File: src/rtl/reg_wr_pkg.sv
// reg_wr_pkg: shared state encoding and widths for the register write controller.
package reg_wr_pkg;
    localparam int DEFAULT_DATA_WIDTH = 32;
    localparam int ERR_CNT_W          = 8;
    localparam int RETRY_W            = 4;

    typedef enum logic [1:0] {
        ST_IDLE   = 2'd0,
        ST_WRITE  = 2'd1,
        ST_VERIFY = 2'd2
    } state_t;
endpackage

File: src/rtl/reg_write_ctrl.sv
// reg_write_ctrl: writes each accepted request into the register, verifies the read-back,
// retries mismatches up to MAX_RETRY times and counts unrecoverable failures.
module reg_write_ctrl
    import reg_wr_pkg::*;
#(
    parameter int DATA_WIDTH = DEFAULT_DATA_WIDTH,
    parameter int MAX_RETRY  = 3
) (
    input  logic                  clk,
    input  logic                  reset,
    input  logic                  in_valid,
    output logic                  in_ready,
    input  logic [DATA_WIDTH-1:0] in_data,
    output logic                  sel,
    output logic                  wr,
    output logic [DATA_WIDTH-1:0] wdata,
    input  logic [DATA_WIDTH-1:0] rdata,
    output logic                  busy,
    output logic                  done,
    output logic                  err,
    output logic [ERR_CNT_W-1:0]  err_count
);
    localparam logic [RETRY_W-1:0] MAX_R = RETRY_W'(MAX_RETRY);

    state_t                state_q, state_d;
    logic [DATA_WIDTH-1:0] hold_q, hold_d;
    logic [RETRY_W-1:0]    retry_q, retry_d;
    logic [ERR_CNT_W-1:0]  err_cnt_q, err_cnt_d;
    logic                  done_q, done_d;
    logic                  err_q, err_d;

    always_comb begin
        state_d   = state_q;
        hold_d    = hold_q;
        retry_d   = retry_q;
        err_cnt_d = err_cnt_q;
        done_d    = 1'b0;
        err_d     = 1'b0;
        case (state_q)
            ST_IDLE: begin
                if (in_valid) begin
                    hold_d  = in_data;
                    retry_d = '0;
                    state_d = ST_WRITE;
                end
            end
            ST_WRITE: state_d = ST_VERIFY;
            ST_VERIFY: begin
                if (rdata == hold_q) begin
                    done_d  = 1'b1;
                    state_d = ST_IDLE;
                end else if (retry_q < MAX_R) begin
                    retry_d = retry_q + RETRY_W'(1);
                    state_d = ST_WRITE;
                end else begin
                    err_d     = 1'b1;
                    err_cnt_d = (&err_cnt_q) ? err_cnt_q : err_cnt_q + ERR_CNT_W'(1);
                    state_d   = ST_IDLE;
                end
            end
            default: state_d = ST_IDLE;
        endcase
    end

    always_ff @(posedge clk) begin
        if (!reset) begin
            state_q   <= ST_IDLE;
            hold_q    <= '0;
            retry_q   <= '0;
            err_cnt_q <= '0;
            done_q    <= 1'b0;
            err_q     <= 1'b0;
        end else begin
            state_q   <= state_d;
            hold_q    <= hold_d;
            retry_q   <= retry_d;
            err_cnt_q <= err_cnt_d;
            done_q    <= done_d;
            err_q     <= err_d;
        end
    end

    // Outputs decode straight from the state flop, so none depends on live inputs.
    assign in_ready  = (state_q == ST_IDLE);
    assign busy      = (state_q != ST_IDLE);
    assign sel       = busy;
    assign wr        = (state_q == ST_WRITE);
    assign wdata     = hold_q;
    assign done      = done_q;
    assign err       = err_q;
    assign err_count = err_cnt_q;
endmodule
File: config.mk
export PLATFORM = ihp-sg13g2
export DESIGN_NAME = reg_write_ctrl
export DESIGN_NICKNAME = d
export VERILOG_FILES = /design/src/rtl/reg_wr_pkg.sv /design/src/rtl/reg_write_ctrl.sv
export SDC_FILE = /design/constraint.sdc
export NUM_CORES = 1
export LEC_CHECK = 0
export ABC_AREA = 1
export BUFFER_PORTS_ARGS = -buffer_cell sg13g2_buf_2
export CELL_PAD_IN_SITES_DETAIL_PLACEMENT = 1
export CELL_PAD_IN_SITES_GLOBAL_PLACEMENT = 2
export CORE_UTILIZATION = 30
export DETAILED_ROUTE_END_ITERATION = 10
export PLACE_DENSITY = 0.91
export SLEW_MARGIN = 20
export SYNTH_ARGS = -nofsm -noshare
export SYNTH_HDL_FRONTEND = slang
export SYNTH_SLANG_ARGS = --single-unit
File: constraint.sdc
create_clock -name clk -period 1.53 [get_ports clk]
set_clock_uncertainty 0.2 [all_clocks]
set_input_delay 0.306 -clock clk [delete_from_list [all_inputs] [get_ports clk]]
set_output_delay 0.306 -clock clk [all_outputs]
set_load 0.05 [all_outputs]
==> impl_metrics.json, run 1 <==
{
  "worst_r2r_path_depth": 9,
  "synth_area_leaders": "dfrbpq_1 51%, xnor2_1 11%, a21oi_1 7.6%",
  "layout_commonest_cell": "buf_2",
  "crit_fanout": 7,
  "avgSynthCellArea_um2": 15.1,
  "syn_inst": 307,
  "drv_fanout": 0,
  "cts_made_buffers": 9,
  "setup_viol": 0,
  "r2r-end": "err_count[5]$_SDFFE_PN0P_",
  "fp.coreArea_mm2": 0.0150,
  "slew_headroom": 0.896,
  "area_delta_synth_final_pct": 35.8,
  "synth_area_leader_cell": "dfrbpq_1",
  "routed_via_density": 4.83,
  "wl_metal4_um": 60,
  "fin_area_mm2": 0.00629,
  "arrival_ns": 1.30,
  "worst_pin_slew_ns": 0.261,
  "status": "complete, no violations",
  "hold_start": "reset",
  "p_sw_w": 0.000636,
  "intPower_w": 0.00219,
  "antenna_cells": 0,
  "endpoint": "err_count[5]$_SDFFE_PN0P_",
  "synth_seq_cells": 48,
  "multi_input_area_mm2": 0.00193,
  "finalHoldViolations": 0,
  "worstHoldPathCells": 3,
  "io_buffers": 112,
  "place_congestion": 0.537,
  "nets": 562,
  "detail-route-antenna-nets": 0,
  "cts_tree": "built",
  "cts.sinks": 48,
  "die_x_um": 159,
  "initial_utilization": 0.309,
  "worstSetupStartpoint": "wdata[3]$_SDFFE_PN0P_",
  "overflow": 0,
  "dpl_cell_area_mm2": 0.00611,
  "r2r-start": "wdata[3]$_SDFFE_PN0P_",
  "crit_type": "flip-flop to flip-flop",
  "pwr-share-clk": 0.173,
  "hp-class": "input pin to flip-flop",
  "fin_crit_sh": 0.917,
  "clk_pin_slew_ns": 0.05,
  "io_pins": 113,
  "worstPathRequired_ns": 1.43,
  "placementRows": 32,
  "power_density_mw_per_mm2": 450,
  "fp.dieH_um": 159,
  "yosysSeqAreaShare": 0.508,
  "vias": 2381,
  "drcViolationCount": 0,
  "finalWirelength_um": 11400,
  "track_usage": 0.0614,
  "total_power_w": 0.00283,
  "clkLatencyLatePin_ns": 0.23,
  "min_period_ns": 1.40,
  "synthDominantCellAreaShare": 0.508,
  "drv_cap": 0,
  "critPathCaptureType": "flip-flop",
  "layout-drive-gt1-share": 0.284,
  "swShare": 0.225,
  "cp-start-kind": "flip-flop",
  "drt-initial-drc-count": 125,
  "die_area_mm2": 0.0253,
  "firstDrtPassIters": 4,
  "p_comb_frac": 0.178,
  "mostFrequentLayoutCells": "117 x buf_2, 48 x tiehi, 45 x dfrbpq_1",
  "root_buffer": "buf_4",
  "synthesis.area_mm2": 0.00463,
  "nWellTaps": 0,
  "wl_per_cell_um": 23.1,
  "sequentialPowerShare": 0.650,
  "grt_max_degree": 9,
  "h-tree-depth": 3,
  "clk_path_buf_depth": 2,
  "hpwl_um": 9780,
  "vdd_ir_drop_max_uv": 5390,
  "dr_wl_metal3_um": 4470,
  "grt_pass1_vias": 2639,
  "wl_metal2_um": 6830,
  "maxSlewViolCount": 0,
  "synth-warning-count": 1,
  "fin_ws_ns": 0.127,
  "synth_cell_types": 19,
  "register_area_mm2": 0.00236,
  "antenna_found_initial": 0,
  "pre_cts_slack_ns": -0.0655,
  "holdBufCountCts": 0,
  "fill_cells": 1139,
  "fmax_mhz": 713,
  "p_leak_nw": 517,
  "grt_pass1_wl_um": 17800,
  "r2r_slack_ns": 0.13
}
per-stage QoR:
stage               TNS (ns)  std cells  hold WS, ns  utilization
floorplan                  0        354       0.0593            -
global placement      -0.108        481       0.0724        0.408
detailed placement    -0.313        481       0.0814        0.408
CTS                        0        490       0.0649        0.417
global route        -0.00138        493       0.0637        0.420
finish                     0        493       0.0712        0.420
critical path, stage by stage (launching register included):
cell and delay, ns:
dfrbpq_1 0.22, xnor2_1 0.11, nand2_1 0.06, nor2_1 0.09, nand2_1 0.08, nor2_2 0.09
nand2_2 0.09, nand3_1 0.15, nand2_1 0.10, a21oi_1 0.08
power by group through the flow:
stage	registers, W	logic (W)	clock network [W]
CTS	0.00184	0.000505	0.000508
detailed placement	0.00186	0.000504	0
floorplan	0.00197	0.000197	0
finish	0.00184	0.000503	0.000489
global route	0.00185	0.000550	0.000560
global placement	0.00186	0.000491	0
how the worst min path moves through the flow:
stage,to,slack (ns)
4_1_cts,wdata[21]$_SDFFE_PN0P_,0.06
3_3_place_gp,retry_q[2]$_SDFFE_PN0P_,0.07
3_5_place_dp,retry_q[2]$_SDFFE_PN0P_,0.08
5_1_grt,err_count[0]$_SDFFE_PN0P_,0.06
2_1_floorplan,retry_q[3]$_SDFFE_PN0P_,0.06
6_report,wdata[21]$_SDFFE_PN0P_,0.07
kinds of logic (layout without fill, tap and decap cells):
| kind of cell | count (synthesis) | count (layout) | share of synthesized area |
|---|---|---|---|
| AOI/OAI and AO/OA | 72 | 72 | 0.141 |
| other | 1 | 48 | 0.00157 |
| xor gates and xnor gates | 36 | 36 | 0.113 |
| DFF | 48 | 48 | 0.508 |
| buffers and inverters | 58 | 197 | 0.0761 |
| and+or+nand+nor | 92 | 92 | 0.160 |
cells in the mapped netlist, drive strengths merged:
master and n:
inv 43, nor2b 6, xnor2 34, dfrbpq 48
nor2 24, buf 15, nand3 7, nand4 7
tiehi 1, o21ai 33, a21oi 39, xor2 2
nand2 45, nor3 3
repair_timing:
item,4_1_cts,5_1_grt
setup endpoints to repair,0,11
gates resized for setup,0,7
setup buffers,0,3
endpoints found under the hold margin,0,0
layer usage:
layer / share of wire / up-vias / GRT usage
Metal3: 0.39 / 10 / 0.0876
Metal5: 0 / - / 0
Metal1: - / 1341 / -
Metal2: 0.60 / 1030 / 0.167
Metal4: 0.0053 / 0 / 0.00124
flip-flops by register name (all words and copies together), names as in the netlist:
register and flops:
retry_q 4, err 1, wdata 32, err_count 8
state_q 2, done 1
final cells by class:
class | count | share of cell area
Timing Repair Buffer | 145 | 0.204
Tie cell | 48 | 0.0554
Sequential cell | 48 | 0.375
Inverter | 43 | 0.0372
Multi-Input combinational cell | 200 | 0.308
Clock buffer | 9 | 0.0208
Power figures use the tool's default switching activity.
==> run 2, diff against run 1 <==
Settings changed: CORE_MARGIN set to 20, CTS_BUF_LIST set to sg13g2_buf_16.
==> impl_metrics.json, run 2 (synthesis gave the netlist of run 1 again) <==
{
  "antenna_cells": 0,
  "layout_commonest_cell": "buf_2",
  "clk_path_buf_depth": 2,
  "crit_path_cell_trace": "nand3_1 > nor2b_2 > nand3_1 > nor2_2 > nor2_2 > nand3_1 > nor2b_1 > nor2_1",
  "crit_fanout": 7,
  "layout-drive-gt1-share": 0.281,
  "sequentialPowerShare": 0.516,
  "fmax_mhz": 730,
  "mostFrequentLayoutCells": "114 x buf_2, 48 x dfrbpq_1, 48 x tiehi",
  "min_period_ns": 1.37,
  "fp.coreArea_mm2": 0.0150,
  "io_buffers": 112,
  "drcViolationCount": 0,
  "worstSetupStartpoint": "err_count[2]$_SDFFE_PN0P_",
  "clkLatencyLatePin_ns": 0.16,
  "pre_cts_slack_ns": -0.0507,
  "firstDrtPassIters": 4,
  "cts_tree": "built",
  "detail-route-antenna-nets": 0,
  "die_x_um": 164,
  "metal2_usage": 0.176,
  "gr-usage-metal3": 0.0823,
  "p_sw_w": 0.000741,
  "worstPathRequired_ns": 1.37,
  "hpwl_um": 10300,
  "fin_ws_ns": 0.161,
  "slew_headroom": 0.884,
  "setup_viol": 0,
  "io_pins": 113,
  "root_buffer": "buf_16",
  "fin_tns_setup_ns": 0,
  "p_comb_frac": 0.142,
  "grt.busiest_layer": "Metal2",
  "area_delta_synth_final_pct": 42.1,
  "fin_crit_sh": 0.895,
  "fin_area_mm2": 0.00657,
  "grt_max_degree": 9,
  "hp-class": "flip-flop to flip-flop",
  "grt_pass1_vias": 2651,
  "critPathCaptureType": "flip-flop",
  "largest_reg_flops": 32,
  "p_leak_nw": 513,
  "drt-initial-drc-count": 79,
  "crit_type": "flip-flop to flip-flop",
  "grt_pass1_wl_um": 18300,
  "overflow": 0,
  "die_area_mm2": 0.0270,
  "clk_pin_slew_ns": 0.02,
  "slowest_delay_ns": 0.22,
  "routed_via_density": 4.86,
  "maxSlewViolCount": 0,
  "pwr-share-clk": 0.342,
  "track_usage": 0.0617,
  "fp.dieH_um": 164,
  "finalHoldViolations": 0,
  "dpl_cell_area_mm2": 0.00613,
  "status": "complete, no violations",
  "placementRows": 32,
  "grt_use_metal4": 0,
  "worst_pin_slew_ns": 0.291,
  "arrival_ns": 1.21,
  "place_congestion": 0.513,
  "cts.sinks": 48,
  "r2r-start": "err_count[2]$_SDFFE_PN0P_",
  "h-tree-depth": 3,
  "power_density_mw_per_mm2": 545,
  "swShare": 0.207,
  "initial_utilization": 0.309,
  "finalWirelength_um": 12000,
  "nWellTaps": 0,
  "intPower_w": 0.00284,
  "total_power_w": 0.00358,
  "drv_cap": 0,
  "antenna_found_initial": 0,
  "vias": 2403,
  "slowest_stage": "dfrbpq_1",
  "cp-start-kind": "flip-flop",
  "wl_per_cell_um": 24.3,
  "drv_fanout": 0,
  "post-route-util": 0.439,
  "nets": 563,
  "vdd_ir_drop_max_uv": 6700,
  "rsz0062_at_grt": "false",
  "hold_start": "retry_q[3]$_SDFFE_PN0P_",
  "crit_top_cell": "nand3_1",
  "cts_made_buffers": 9
}
==> run 2: what timing repair did <==
item	in CTS	in global routing
hold buffers	0	0
setup endpoints to repair	0	12
setup buffers	0	1
resized for setup	0	8
hold endpoints to repair	0	0
==> run 2: worst paths after layout <==
kind | end | slack [ns] | cells after the start
worst min register to register | retry_q[3]$_SDFFE_PN0P_ | 0.08 | 2
worst max-delay path | err_count[0]$_SDFFE_PN0P_ | 0.16 | 8
worst min-delay path | retry_q[3]$_SDFFE_PN0P_ | 0.08 | 2
worst max register to register | err_count[0]$_SDFFE_PN0P_ | 0.16 | 8
==> run 2: final cells by class <==
cell class	instances	area, um2
clock buffers	9	408
repair buffers	146	1280
multi-input cells	200	1950
tie cells	48	348
flip-flops and latches	48	2350
inverters	43	234
fillers	1093	8410
==> run 2: critical path, delay by kind of cell (launching register included) <==
| kind | cells | cell delay (ns) |
|---|---|---|
| simple gates | 8 | 0.83 |
| flops | 1 | 0.22 |
==> run 2: routing by layer <==
layer,wire (um),vias up
Metal1,-,1342
Metal2,7480,1047
Metal3,4460,12
Metal4,40,2
Metal5,6,-
==> run 2: metrics by stage <==
stage,hold slack [ns],std cells
2_1_floorplan,0.0593,354
3_5_place_dp,0.0757,484
4_1_cts,0.0838,493
3_3_place_gp,0.0728,484
6_report,0.0843,494
5_1_grt,0.0919,494
==> run 2: power groups by stage <==
stage               clock (W)  sequential (W)  combinational (W)
global placement            0         0.00186           0.000493
detailed placement          0         0.00186           0.000506
CTS                   0.00125         0.00185           0.000508
finish                0.00123         0.00185           0.000508
global route          0.00130         0.00185           0.000557
floorplan                   0         0.00197           0.000197
